<file path="src/rtl/reindeer_trap_sequencer_pkg.sv">
// Shared cause codes, mtvec mode encoding and trap sequencer state encoding.
package reindeer_trap_sequencer_pkg;

    localparam int CAUSE_M_TIMER = 7;
    localparam int CAUSE_M_EXT   = 11;

    localparam logic [1:0] MTVEC_MODE_VECTORED = 2'b01;

    typedef enum logic [2:0] {
        ST_IDLE     = 3'd0,
        ST_DRAIN    = 3'd1,
        ST_COMMIT   = 3'd2,
        ST_REDIRECT = 3'd3,
        ST_MRET     = 3'd4
    } trap_state_e;

endpackage

</file>
<file path="src/rtl/reindeer_trap_sequencer_target.sv">
// Fetch redirect target: mepc on MRET, otherwise mtvec base plus an optional vector offset.
module reindeer_trap_sequencer_target
    import reindeer_trap_sequencer_pkg::*;
#(
    parameter int PC_BITWIDTH         = 32,
    parameter int XLEN                = 32,
    parameter int EXCEPTION_CODE_BITS = 4
) (
    input  logic [XLEN-1:0]                mtvec,
    input  logic [XLEN-1:0]                mepc,
    input  logic                           use_mepc,
    input  logic                           is_interrupt,
    input  logic [EXCEPTION_CODE_BITS-1:0] code,
    output logic [PC_BITWIDTH-1:0]         target
);

    logic [PC_BITWIDTH-1:0] base;
    logic [PC_BITWIDTH-1:0] offset;

    always_comb begin
        base   = mtvec[PC_BITWIDTH-1:0] & ~PC_BITWIDTH'(3);
        offset = PC_BITWIDTH'({code, 2'b00});
        target = base;
        if (use_mepc) begin
            target = mepc[PC_BITWIDTH-1:0];
        end else if (is_interrupt && (mtvec[1:0] == MTVEC_MODE_VECTORED)) begin
            // Vector offset wraps silently at the PC width.
            target = base + offset;
        end
    end

endmodule

</file>
<file path="src/rtl/reindeer_trap_sequencer.sv">
// Machine-mode trap entry / MRET exit sequencer between pipeline, CSR file and fetch.
//   state    | meaning
//   IDLE     | running normally; fetch not stalled
//   DRAIN    | interrupt pending, fetch stalled until pipeline empties
//   COMMIT   | capture strobe to CSR with held cause/PC/addr
//   MRET     | MRET strobe to CSR, target taken from mepc
//   REDIRECT | one-cycle fetch redirect to registered target
module reindeer_trap_sequencer
    import reindeer_trap_sequencer_pkg::*;
#(
    parameter int PC_BITWIDTH         = 32,
    parameter int XLEN                = 32,
    parameter int EXCEPTION_CODE_BITS = 4
) (
    input  logic                           clk,
    input  logic                           sync_reset,
    input  logic                           exc_req,
    input  logic [EXCEPTION_CODE_BITS-1:0] exc_code,
    input  logic [PC_BITWIDTH-1:0]         exc_pc,
    input  logic [PC_BITWIDTH-1:0]         exc_addr,
    input  logic                           mret_req,
    input  logic [PC_BITWIDTH-1:0]         next_pc,
    input  logic                           pipeline_idle,
    input  logic                           mie,
    input  logic                           mtie,
    input  logic                           meie,
    input  logic                           mtip,
    input  logic                           meip,
    input  logic [XLEN-1:0]                mtvec,
    input  logic [XLEN-1:0]                mepc,
    output logic                           stall_fetch,
    output logic                           activate_exception,
    output logic                           is_interrupt,
    output logic [EXCEPTION_CODE_BITS-1:0] exception_code,
    output logic [PC_BITWIDTH-1:0]         exception_PC,
    output logic [PC_BITWIDTH-1:0]         exception_addr,
    output logic                           csr_mret_active,
    output logic                           pc_redirect,
    output logic [PC_BITWIDTH-1:0]         pc_redirect_addr,
    output logic                           in_handler
);

    trap_state_e                    state_q, state_d;
    logic                           in_handler_q, in_handler_d;
    logic                           is_int_q, is_int_d;
    logic [EXCEPTION_CODE_BITS-1:0] code_q, code_d;
    logic [PC_BITWIDTH-1:0]         pc_q, pc_d;
    logic [PC_BITWIDTH-1:0]         addr_q, addr_d;
    logic [PC_BITWIDTH-1:0]         redirect_addr_q, redirect_addr_d;

    logic                           ext_pend;
    logic                           tmr_pend;
    logic                           int_pend;
    logic [PC_BITWIDTH-1:0]         target;

    assign ext_pend = meie & meip;
    assign tmr_pend = mtie & mtip;
    assign int_pend = mie & ~in_handler_q & (ext_pend | tmr_pend);

    reindeer_trap_sequencer_target #(
        .PC_BITWIDTH         (PC_BITWIDTH),
        .XLEN                (XLEN),
        .EXCEPTION_CODE_BITS (EXCEPTION_CODE_BITS)
    ) u_target (
        .mtvec        (mtvec),
        .mepc         (mepc),
        .use_mepc     (state_q == ST_MRET),
        .is_interrupt (is_int_q),
        .code         (code_q),
        .target       (target)
    );

    always_ff @(posedge clk) begin
        if (sync_reset) begin
            state_q         <= ST_IDLE;
            in_handler_q    <= 1'b0;
            is_int_q        <= 1'b0;
            code_q          <= '0;
            pc_q            <= '0;
            addr_q          <= '0;
            redirect_addr_q <= '0;
        end else begin
            state_q         <= state_d;
            in_handler_q    <= in_handler_d;
            is_int_q        <= is_int_d;
            code_q          <= code_d;
            pc_q            <= pc_d;
            addr_q          <= addr_d;
            redirect_addr_q <= redirect_addr_d;
        end
    end

    always_comb begin
        state_d         = state_q;
        in_handler_d    = in_handler_q;
        is_int_d        = is_int_q;
        code_d          = code_q;
        pc_d            = pc_q;
        addr_d          = addr_q;
        redirect_addr_d = redirect_addr_q;
        case (state_q)
            ST_IDLE: begin
                if (exc_req) begin
                    is_int_d = 1'b0;
                    code_d   = exc_code;
                    pc_d     = exc_pc;
                    addr_d   = exc_addr;
                    state_d  = ST_COMMIT;
                end else if (mret_req) begin
                    state_d = ST_MRET;
                end else if (int_pend) begin
                    state_d = ST_DRAIN;
                end
            end
            ST_DRAIN: begin
                if (exc_req) begin
                    is_int_d = 1'b0;
                    code_d   = exc_code;
                    pc_d     = exc_pc;
                    addr_d   = exc_addr;
                    state_d  = ST_COMMIT;
                end else if (!int_pend) begin
                    state_d = ST_IDLE;
                end else if (pipeline_idle) begin
                    // Cause is re-evaluated here; external may have arrived during the drain.
                    is_int_d = 1'b1;
                    code_d   = ext_pend ? EXCEPTION_CODE_BITS'(CAUSE_M_EXT)
                                        : EXCEPTION_CODE_BITS'(CAUSE_M_TIMER);
                    pc_d     = next_pc;
                    addr_d   = '0;
                    state_d  = ST_COMMIT;
                end
            end
            ST_COMMIT: begin
                in_handler_d    = 1'b1;
                redirect_addr_d = target;
                state_d         = ST_REDIRECT;
            end
            ST_MRET: begin
                in_handler_d    = 1'b0;
                redirect_addr_d = target;
                state_d         = ST_REDIRECT;
            end
            ST_REDIRECT: begin
                state_d = ST_IDLE;
            end
            default: begin
                state_d = ST_IDLE;
            end
        endcase
    end

    always_comb begin
        stall_fetch        = (state_q != ST_IDLE);
        activate_exception = (state_q == ST_COMMIT);
        csr_mret_active    = (state_q == ST_MRET);
        pc_redirect        = (state_q == ST_REDIRECT);
        pc_redirect_addr   = (state_q == ST_REDIRECT) ? redirect_addr_q : '0;
        is_interrupt       = is_int_q;
        exception_code     = code_q;
        exception_PC       = pc_q;
        exception_addr     = addr_q;
        in_handler         = in_handler_q;
    end

endmodule
</file>
<file path="config.mk">
export PLATFORM = asap7
export DESIGN_NAME = reindeer_trap_sequencer
export DESIGN_NICKNAME = d
export VERILOG_FILES = /design/src/rtl/reindeer_trap_sequencer_pkg.sv /design/src/rtl/reindeer_trap_sequencer_target.sv /design/src/rtl/reindeer_trap_sequencer.sv
export SDC_FILE = /design/constraint.sdc
export NUM_CORES = 1
export LEC_CHECK = 0
export ABC_AREA = 1
export CELL_PAD_IN_SITES_DETAIL_PLACEMENT = 1
export CELL_PAD_IN_SITES_GLOBAL_PLACEMENT = 1
export CORE_AREA = 2.5 2.5 20.6 16.3
export CORNER = TC
export CTS_CLUSTER_SIZE = 20
export DETAILED_ROUTE_END_ITERATION = 8
export DIE_AREA = 0 0 23.1 18.8
export DONT_BUFFER_PORTS = 1
export MAX_ROUTING_LAYER = M5
export PLACE_DENSITY_LB_ADDON = 0.1
export SLEW_MARGIN = 10
export SYNTH_ARGS = -nofsm -noshare
export SYNTH_HDL_FRONTEND = slang
export SYNTH_HIERARCHICAL = 1
export SYNTH_MINIMUM_KEEP_SIZE = 0
export SYNTH_SLANG_ARGS = --single-unit
</file>
<file path="constraint.sdc">
# times in ps, capacitances in fF
create_clock -name clk -period 440 [get_ports clk]
set_input_delay 22 -clock clk [delete_from_list [all_inputs] [get_ports clk]]
set_output_delay 22 -clock clk [all_outputs]
set_load 2 [all_outputs]
</file>
-- Yosys cells after proc, flatten, opt, wreduce, memory -nomap -nowiden
Index checks and enable logic that the tools add are counted.
W data, S select, Z words.
- add/sub/neg operators: 1
- equal/unequal tests: 10
- multiplexer cells: 32
- bitwise operators: 6
- reduce and logical (&&, ||, !) cells: 8
- operators with widths (kind ; number):
    $mux W32 ; 11
    $pmux W32 S2 ; 2
    $add A32 B6 Y32 ; 1
    $mux W4 ; 5
    $mux W3 ; 6
    $pmux W3 S3 ; 1
    $ne A4 B4 Y1 const B ; 2
    $pmux W4 S2 ; 1
    $eq A3 B2 Y1 const B ; 2
    $ne A3 B3 Y1 const B ; 2
    $and A1 B1 Y1 ; 4
    $mux W1 ; 4
    $pmux W1 S2 ; 2
    $reduce_and A4 Y1 ; 1
    $reduce_bool A2 Y1 ; 2
    $eq A3 B1 Y1 const B ; 1
    $eq A3 B3 Y1 const B ; 1
    $logic_not A3 Y1 ; 1
    $reduce_bool A3 Y1 ; 1
    $eq A2 B1 Y1 const B ; 1
    $ne A2 B2 Y1 const B ; 1
    $reduce_and A2 Y1 ; 1
    $reduce_or A2 Y1 ; 1
    $logic_and A1 B1 Y1 ; 1
    other kinds (2) ; 2
- flip-flop bits (word level): 105
- output and inout port bits: 106
- word-level logic and storage cells: 64

-- Longest topological paths before layout
Gate-level depths: netlist of the first run.
- depth after elaboration: 7
- depth in mapped cells: 13
- mapped depth without buffers: 13

-- Hierarchy
The synthesis of the first run kept the hierarchy.
- modules (own cells, without submodules) (module ; times used ; cells an instance ; area each (sq um) ; seq. area each (sq um)):
    reindeer_trap_sequencer ; 1 ; 731 ; 92.539 ; 30.618
    reindeer_trap_sequencer_target ; 1 ; 260 ; 25.777 ; 0.000

-- Worst setup path after synthesis of the first run
Ideal clock, no wire load.
- path kind: reg2reg
- start point: register code_q[0] (netlist: exception_code[0])
- end point: register redirect_addr_q[17]
- library setup time: 18.0 ps
- data arrival time: 338.3 ps
- setup slack: 83.7 ps
- cell stages (with the launch flop): 14
- buffers on the path: 0
- period minus slack after synthesis: 356.3 ps
- cell sequence: DFFHQNx1 -> INVx1 -> NAND2x1 -> INVx1 -> FAx1 -> INVx1 -> NAND2x2 -> OAI21x1 -> NAND3x2 -> NOR2x2 -> AOI21x1 -> OAI21x1 -> NAND2x1 -> OA21x2
- cells in the longest elaborated chain, start to end: 3
- RTL lines (what ; line ; source):
    start, declared ; reindeer_trap_sequencer.sv:46 ; logic [EXCEPTION_CODE_BITS-1:0] code_q, code_d;
    start signal, assigned ; reindeer_trap_sequencer.sv:86 ; code_q <= code_d;
    $add A32 B6 Y32 ; reindeer_trap_sequencer_target.sv:28 ; target = base + offset;
    $mux W32 ; reindeer_trap_sequencer_target.sv:26 ; end else if (is_interrupt && (mtvec[1:0] == MTVEC_MODE_VECTORED)) begin
    $mux W32 ; reindeer_trap_sequencer_target.sv:24 ; if (use_mepc) begin
    net target[17] ; reindeer_trap_sequencer.sv:54 ; logic [PC_BITWIDTH-1:0] target;
    end signal, assigned ; reindeer_trap_sequencer.sv:89 ; redirect_addr_q <= redirect_addr_d;
    end, declared ; reindeer_trap_sequencer.sv:49 ; logic [PC_BITWIDTH-1:0] redirect_addr_q, redirect_addr_d;
The timed path passes the listed nets, and every way through them passes these cells.
A chain may end at the register's enable or synchronous reset.

-- Worst setup path in the final report of the first run
- start point: register code_q[0] (netlist: exception_code[0])
- end point: register redirect_addr_q[13]
Same word-level chain as after synthesis.

==> impl_results.md, run 1 <==
- Crit path cell chain: INVx1, NAND2x1, INVx1, FAx1, INVx1, NAND3x1, AOI21x1, NAND3x1, XNOR2x1, BUFx2, AO21x1, BUFx2, OA21x2, BUFx2
- Die area: 434 um2
- Initial DRC Count: roughly 170
- DRC: 0
- Post-synth ARST share: 0
- Top FF cell, synth: DFFHQNx1
- Synth top area share: 0.259
- Cts bufs inserted: 9
- Yosys warns: 33
- Post-synth top cells: 186 x OAI21x1, 127 x AOI21x1, 115 x INVx1
- Fin nets: ~1500
- Mapped Area: 118 um2
- Outcome: completed
- Max Used Layer: M5
- GPL Wtd Cong: 0.647
- Largest family of logic cells by synthesized area: compound AO/OA/AOI/OAI gates
- Mapped Nets: 1166
- Post-Synthesis Cells: 991
- Routed length on M2: 1370 um
- GR Util All Layers: 0.138
- DRT Wirelength: 4120 um
- Via Count: roughly 10000
- Clk buf depth: 2
- Simple-gate area share of the yosys netlist: 0.264
- Max Clk Rate: 2460 MHz
- PortBufs: 0
- Die W: 23.1 um
- Unique cell type count in the Yosys netlist: 33
- Placed Cells: 1028
- Wire length on M3: 1810 um
- Slowest stage cell, crit path: DFFHQNx1
- Worst Max-Slew Pin Slew: 319 ps
- Worst skew pair latency: 71 ps
- WHS Endpoint: exception_PC[25]
- CP startpoint kind: flop
- First-pass DRT Iterations: 4
- Antenna diodes: 0
- Max incr delay on CP: 55 ps
- Core Rows: 50
- R2R depth: 14
- Sequential-to-total area share from yosys stat: 0.259
- Max Cap Viol: 0
- Root Buffer: BUFx4
- FF-to-FF setup slack: 34 ps
- Worst endpoint required time: 501 ps
- CP Class: reg2reg
- Worst vdd ir: 2.14 mV
- Tightest Hold Check Type: in2reg
- Post-route insts no fill: 1385
- RSZ-0062 raised after global routing: no
- Number of synthesized register bits: 105
- Cell family with most CP delay: buffers and inverters
- Largest cells by area after synthesis: DFFHQNx1 26%, OAI21x1 18%, AOI21x1 13%, NAND3x1 6.6%, NAND2x1 5.8%
- Avg Cell Area, Syn: 0.119 um2
- Reg clk slew, reported paths: 33 ps
- Crit Path Max Fanout: 7
- Startpoint of the worst hold path: next_pc[25]
- FF-to-FF Start: exception_code[0]
- Area leader, netlist: DFFHQNx1
- Most common cell in the netlist: OAI21x1
- I/O pin cnt: 280
- CP endpoint kind: flop
- Hold depth: 6
- Vias per cell: 7.35
- RR Endpoint: redirect_addr_q[13]
- Detail Placement HPWL: 2830 um
- Residual overflow from global routing: 0
- Pin count of the biggest net entering global routing: 104
- Area fraction in compound gates after synthesis: 0.365
- Layout Area Growth over Synthesis: 21.9%
- Adder-cell share of the synthesized area: 0.00173
- Core area: roughly 240 um2
- M4 wire len: 577 um
- XOR/XNOR Fraction of Synth Area: 0.0168
- CTS tree: built
- DIE HEIGHT: 18.8 um
- Worst Skew: roughly 7.0 ps
- Final ANT Viol Nets: 0
- Final-report hold violation count: 0
- Leak Pwr: 118 nW
- Pins Over Slew Limit: 0
- Fraction of layout cells with a size suffix above 1: 0.384
- Initial Utilization: 0.486
- PwrDens: between 6000 and 7000 nW/um2
- Crit path buf inv count: 6
- Setup TNS: 0 ps
- Final worst path period share: 0.922
- Max_slew headroom: 0.00469
- Global-route wire length before repair: 5680 um
- Tmin final: 406 ps
- Clock sinks: 105
- H-tree depth: 3
- Arr. time, crit path: 466 ps
- Vias in the first global route: 9246
- WL per Instance: 2.97 um
- Final setup violation count: 0
[cell usage in the layout (no fill, tap or decap), types with 4 or more instances in the layout]
cell,instances
AND2x2,57
AND3x1,19
AND4x1,5
AO21x1,20
AO22x1,4
AOI21x1,127
BUFx2,340
BUFx3,8
BUFx4,9
BUFx6f,6
DFFHQNx1,105
INVx1,112
INVx2,4
NAND2x1,79
NAND3x1,49
NOR2x1,65
NOR3x1,8
OA21x2,37
OAI21x1,186
OR3x1,5
XNOR2x2,5
[power breakdown]
part | switching [W] | total, W | internal [W]
clock | 0.000106 | 0.000186 | 0.0000800
sequential | 0.0000217 | 0.000355 | 0.000333
combinational | 0.000208 | 0.000355 | 0.000147
[area by class of cell]
| cell class | instances | area [um2] |
|---|---|---|
| sequential | 105 | 30.6 |
| clock inverter | 4 | 0.671 |
| multi-input combinational | 692 | 76.7 |
| timing repair buffer | 355 | 26.5 |
| tap | 100 | 2.92 |
| clock buffer | 12 | 1.68 |
| inverter | 117 | 5.21 |
| fill | 1924 | 99.2 |
[tightest hold or removal path: cells and delay by family]
kind | cells | cell delay, ps
AOI/OAI and AO/OA | 2 | 15
and+or+nand+nor | 2 | 22
buffers and inverters | 2 | 35
[logic make-up (layout without fill, tap and decap cells)]
kind of cell    count (synthesis)  in the layout
compound gates                379            379
xor+xnor                       12             12
fa+ha+maj                       1              1
buf+inv                       194            488
flops                         105            105
simple gates                  300            300
[state kept, by name, summed over array words and instances, names as in the netlist]
signal           cells
is_interrupt         1
redirect_addr_q     32
state_q              3
in_handler           1
exception_PC        32
exception_code       4
exception_addr      32
[per-layer routing]
layer | vias to the layer above | GRT usage
M2 | 5448 | 0.209
M3 | 686 | 0.194
M7 | - | -
M6 | 0 | -
M1 | 3837 | -
M4 | 208 | 0.0705
M5 | 0 | 0.0503
[metrics by stage]
step                      power [W]  cell area, um2  setup WS, ps  hold WS [ps]   util
after detailed placement   0.000630             117          69.7          34.3  0.480
after floorplan            0.000617             118          83.7          32.5      -
after global placement     0.000626             117          75.0          33.5  0.480
after CTS                  0.000863             135          53.6         -37.8  0.553
final                      0.000895             144          34.3          5.38  0.593
after global routing       0.000922             144          15.1         0.522  0.593
[repair_timing]
action | in CTS | in global routing
hold endpoints to repair | 105 | 46
hold buffers | 210 | 131
setup endpoints to repair | 0 | 0
setup buffers | 0 | 0
[worst max path at each step]
stage | cells after the start | from | to | slack, ps
2_1_floorplan | 13 | exception_code[0] | redirect_addr_q[17] | 84
3_3_place_gp | 13 | exception_code[0] | redirect_addr_q[17] | 75
3_5_place_dp | 13 | exception_code[0] | redirect_addr_q[21] | 70
4_1_cts | 4 | state_q[0] | pc_redirect_addr[10] | 54
5_1_grt | 14 | exception_code[0] | redirect_addr_q[13] | 15
6_report | 14 | exception_code[0] | redirect_addr_q[13] | 34
No activity file was read; power rests on OpenSTA's default activity.
==> run 2: changes to the inputs <==
--- a/config.mk
+++ b/config.mk
@@ -8,17 +8,16 @@
 export ABC_AREA = 1
 export CELL_PAD_IN_SITES_DETAIL_PLACEMENT = 1
 export CELL_PAD_IN_SITES_GLOBAL_PLACEMENT = 1
-export CORE_AREA = 2.5 2.5 20.6 16.3
+export CORE_AREA = 2.5 2.5 19.4 15.4
 export CORNER = TC
 export CTS_CLUSTER_SIZE = 20
 export DETAILED_ROUTE_END_ITERATION = 8
-export DIE_AREA = 0 0 23.1 18.8
+export DIE_AREA = 0 0 21.9 17.9
 export DONT_BUFFER_PORTS = 1
+export HOLD_SLACK_MARGIN = 12.0
 export MAX_ROUTING_LAYER = M5
 export PLACE_DENSITY_LB_ADDON = 0.1
 export SLEW_MARGIN = 10
 export SYNTH_ARGS = -nofsm -noshare
 export SYNTH_HDL_FRONTEND = slang
-export SYNTH_HIERARCHICAL = 1
-export SYNTH_MINIMUM_KEEP_SIZE = 0
 export SYNTH_SLANG_ARGS = --single-unit
==> run 2 against run 1 <==
Sequential share of layout area up 3.3 points. Combinational power up 15%. First-iteration DRC count down 4.2%. Hold slack better by 8.0 ps. Global-route usage down 0.90 points. Non-clock buffer count down 14. Sequential cell count unchanged. Routed wire length down 12%. Critical path depth down 1. Largest power group is now combinational logic. Highest routed layer unchanged.
==> impl_results.md, run 2 <==
- Die W: 21.9 um (was 23.1 um)
- Die area: 392 um2 (was 434 um2)
- Outcome: completed (unchanged)
- Mapped Area: 98.7 um2 (was 118 um2)
- Hold WS: 13.3 ps (was 5.38 ps)
- Antenna diodes: 0 (unchanged)
- Top FF cell, synth: DFFHQNx1 (unchanged)
- DRT Wirelength: 3620 um (was 4120 um)
- Max incr delay on CP: 68 ps (was 55 ps)
- Final worst path period share: 0.957 (was 0.922)
- CTS tree: built (unchanged)
- Pins Over Slew Limit: 0 (unchanged)
- Worst skew pair latency: 68 ps (was 71 ps)
- Largest cells by area after synthesis: DFFHQNx1 31%, OA21x2 8.7%, AO21x1 8.6%, AND2x2 8.3%, INVx1 6.5% (was DFFHQNx1 26%, OAI21x1 18%, AOI21x1 13%, NAND3x1 6.6%, NAND2x1 5.8%)
- Post-Synthesis Cells: 873 (was 991)
- FF-to-FF Start: exception_code[1] (was exception_code[0])
- Max_slew headroom: 0.316 (was 0.00469)
- Avg Cell Area, Syn: 0.113 um2 (was 0.119 um2)
- Leak Pwr: 114 nW (was 118 nW)
- Most frequent cells in the layout: 329 x BUFx2, 145 x INVx1, 105 x DFFHQNx1 (was 340 x BUFx2, 186 x OAI21x1, 127 x AOI21x1)
- Startpoint of the worst hold path: mtvec[24] (was next_pc[25])
- Vias in the first global route: 7961 (was 9246)
- Post-synth ARST share: 0 (unchanged)
- Clk buf depth: 2 (unchanged)
- Max Cap Viol: 0 (unchanged)
- Fraction of layout cells with a size suffix above 1: 0.514 (was 0.384)
- PortBufs: 0 (unchanged)
- Detail Placement HPWL: 2540 um (was 2830 um)
- CP endpoint kind: flop (unchanged)
- Cts bufs inserted: 9 (unchanged)
- Number of synthesized register bits: 105 (unchanged)
- I/O pin cnt: 280 (unchanged)
- Initial DRC Count: 158 (was 165)
- PwrDens: 7760 nW/um2 (was 6200 nW/um2)
- Setup TNS: 0 ps (unchanged)
- Root Buffer: BUFx4 (unchanged)
- First-pass DRT Iterations: 4 (unchanged)
- GR Util All Layers: 0.129 (was 0.138)
- CP Launch Point: exception_code[1] (was exception_code[0])
- Post-synth top cells: 146 x INVx1, 105 x DFFHQNx1, 97 x AO21x1 (was 186 x OAI21x1, 127 x AOI21x1, 115 x INVx1)
- Synth top area share: 0.310 (was 0.259)
- DIE HEIGHT: 17.9 um (was 18.8 um)
- Worst endpoint required time: 499 ps (was 501 ps)
- Layout Area Growth over Synthesis: 26.7% (was 21.9%)
- CP Capture Point: redirect_addr_q[20] (was redirect_addr_q[13])
- RSZ-0062 raised after global routing: no (unchanged)
- Worst Skew: 6.09 ps (was 6.96 ps)
- Slowest stage cell, crit path: DFFHQNx1 (unchanged)
- Tmin final: 421 ps (was 406 ps)
- Final-report hold violation count: 0 (unchanged)
- Residual overflow from global routing: 0 (unchanged)
- FF-to-FF setup slack: 19 ps (was 34 ps)
- Most used cell, CP: BUFx2
- Hold depth: 6 (unchanged)
- WL per Instance: 2.85 um (was 2.97 um)
- Final setup violation count: 0 (unchanged)
- RR Endpoint: redirect_addr_q[20] (was redirect_addr_q[13])
- Area leader, netlist: DFFHQNx1 (unchanged)
- Max Clk Rate: 2370 MHz (was 2460 MHz)
- Pin count of the biggest net entering global routing: 84 (was 104)
- Power, Total: 0.000970 W (was 0.000895 W)
- H-tree depth: 3 (unchanged)
- Worst vdd ir: 2.59 mV (was 2.14 mV)
- Clock sinks: 105 (unchanged)
- DRC: 0 (unchanged)
- Postcts setup bufs: 0 (unchanged)
- Reg clk slew, reported paths: 34 ps (was 33 ps)
- Sequential-to-total area share from yosys stat: 0.310 (was 0.259)
- CP startpoint kind: flop (unchanged)
- Unique cell type count in the Yosys netlist: 32 (was 33)
- Fin nets: 1346 (was 1455)
- Vias per cell: 7.06 (was 7.35)
- Core area: 214 um2 (was 243 um2)
- Yosys warns: 1 (was 33)
- GPL Wtd Cong: 0.620 (was 0.647)
- R2R depth: 13 (was 14)
- Crit path cell chain: INVx1, FAx1, OR2x2, AOI21x1, NAND3x1, NOR3x1, AOI21x1, BUFx2, NAND2x1, BUFx2, AOI21x1, BUFx2, BUFx2 (was INVx1, NAND2x1, INVx1, FAx1, INVx1, NAND3x1, AOI21x1, NAND3x1, XNOR2x1, BUFx2, AO21x1, BUFx2, OA21x2, BUFx2)
- Final ANT Viol Nets: 0 (unchanged)
- Initial Utilization: 0.462 (was 0.486)
- Crit Path Max Fanout: 7 (unchanged)
- Commonest non-fill, non-tap cell in the layout: BUFx2 (unchanged)
- Most common cell in the netlist: INVx1 (was OAI21x1)
- Global-route wire length before repair: 4820 um (was 5680 um)
- Tightest Hold Check Type: in2reg (unchanged)
- Arr. time, crit path: 480 ps (was 466 ps)
- CP Class: reg2reg (unchanged)
- Mapped Nets: 1048 (was 1166)
- Via Count: 8971 (was 10179)
- Worst Max-Slew Pin Slew: 219 ps (was 319 ps)
- Core Rows: 47 (was 50)
[run 2: changes by cell type in the layout (fill, tap and decap cells not counted), moves of 11 or more]
cell     delta
NAND2x1    -11
OA21x2     +47
NAND3x1    -39
AOI21x1    -92
NOR2x1     -39
BUFx2      -11
OAI21x1   -155
OA211x2    +38
AND2x2     +37
AO21x1     +77
XOR2x2     +11
INVx1      +33
[run 2: area by class of cell]
type | count | area [um2]
multi-input combinational | 561 | 56.9
inverter | 153 | 6.82
fill | 1759 | 88.8
clock buffer | 12 | 1.68
sequential | 105 | 30.6
clock inverter | 4 | 0.714
tap | 94 | 2.74
timing repair buffer | 341 | 25.6
[run 2: layer usage]
metal	global-route usage	routed length, um	vias to the layer above	share of wire
M2	0.200	1240	4721	0.34
M1	-	-	3410	-
M6	-	0	0	0
M3	0.177	1560	632	0.43
M5	0.0540	335	0	0.092
M7	-	0	-	0
M4	0.0590	493	208	0.14
[run 2: metrics by stage]
step | std cells | instance area [um2] | utilization | worst slack [ps]
global route | 1270 | 125 | 0.585 | 1.70
detailed placement | 923 | 98.0 | 0.458 | 85.6
global placement | 923 | 98.0 | 0.458 | 93.7
finish | 1270 | 125 | 0.585 | 18.9
floorplan | 873 | 98.7 | - | 115
CTS | 1130 | 114 | 0.535 | 46.0
[run 2: kinds of logic (layout without fill, tap and decap cells)]
kind of cell,count (synthesis),in the layout,share of synthesized area
xor gates and xnor gates,19,19,0.0310
buffers and inverters,207,510,0.113
adders and majority gates,1,1,0.00207
and+or+nand+nor,249,249,0.238
AOI/OAI and AO/OA,292,292,0.305
DFF,105,105,0.310
[run 2: power breakdown]
group | switching [W] | internal [W] | leakage, nW
clock | 0.000109 | 0.0000815 | 2.98
combinational | 0.000206 | 0.000201 | 87.0
sequential | 0.0000179 | 0.000355 | 23.6
total | 0.000333 | 0.000638 | 114
[run 2: worst min path at each step]
| stage | to | slack (ps) |
|---|---|---|
| final | redirect_addr_q[24] | 13 |
| after CTS | exception_PC[21] | -25 |
| after global routing | redirect_addr_q[13] | 14 |
| after detailed placement | redirect_addr_q[15] | 21 |
| after floorplan | redirect_addr_q[6] | 31 |
| after global placement | redirect_addr_q[15] | 21 |
[run 2: timing repair]
action,in CTS,in global routing
resized for setup,0,0
endpoints found under the hold margin,104,68
hold buffers,191,138
[run 2: worst max-delay path, delay by kind of cell (launching register included)]
kind	cells	cell delay (ps)
flip-flops	1	68
buffers and inverters	5	121
AND/OR/NAND/NOR	4	114
AO/OA/AOI/OAI	3	57
adder cells (fa/ha/maj)	1	50
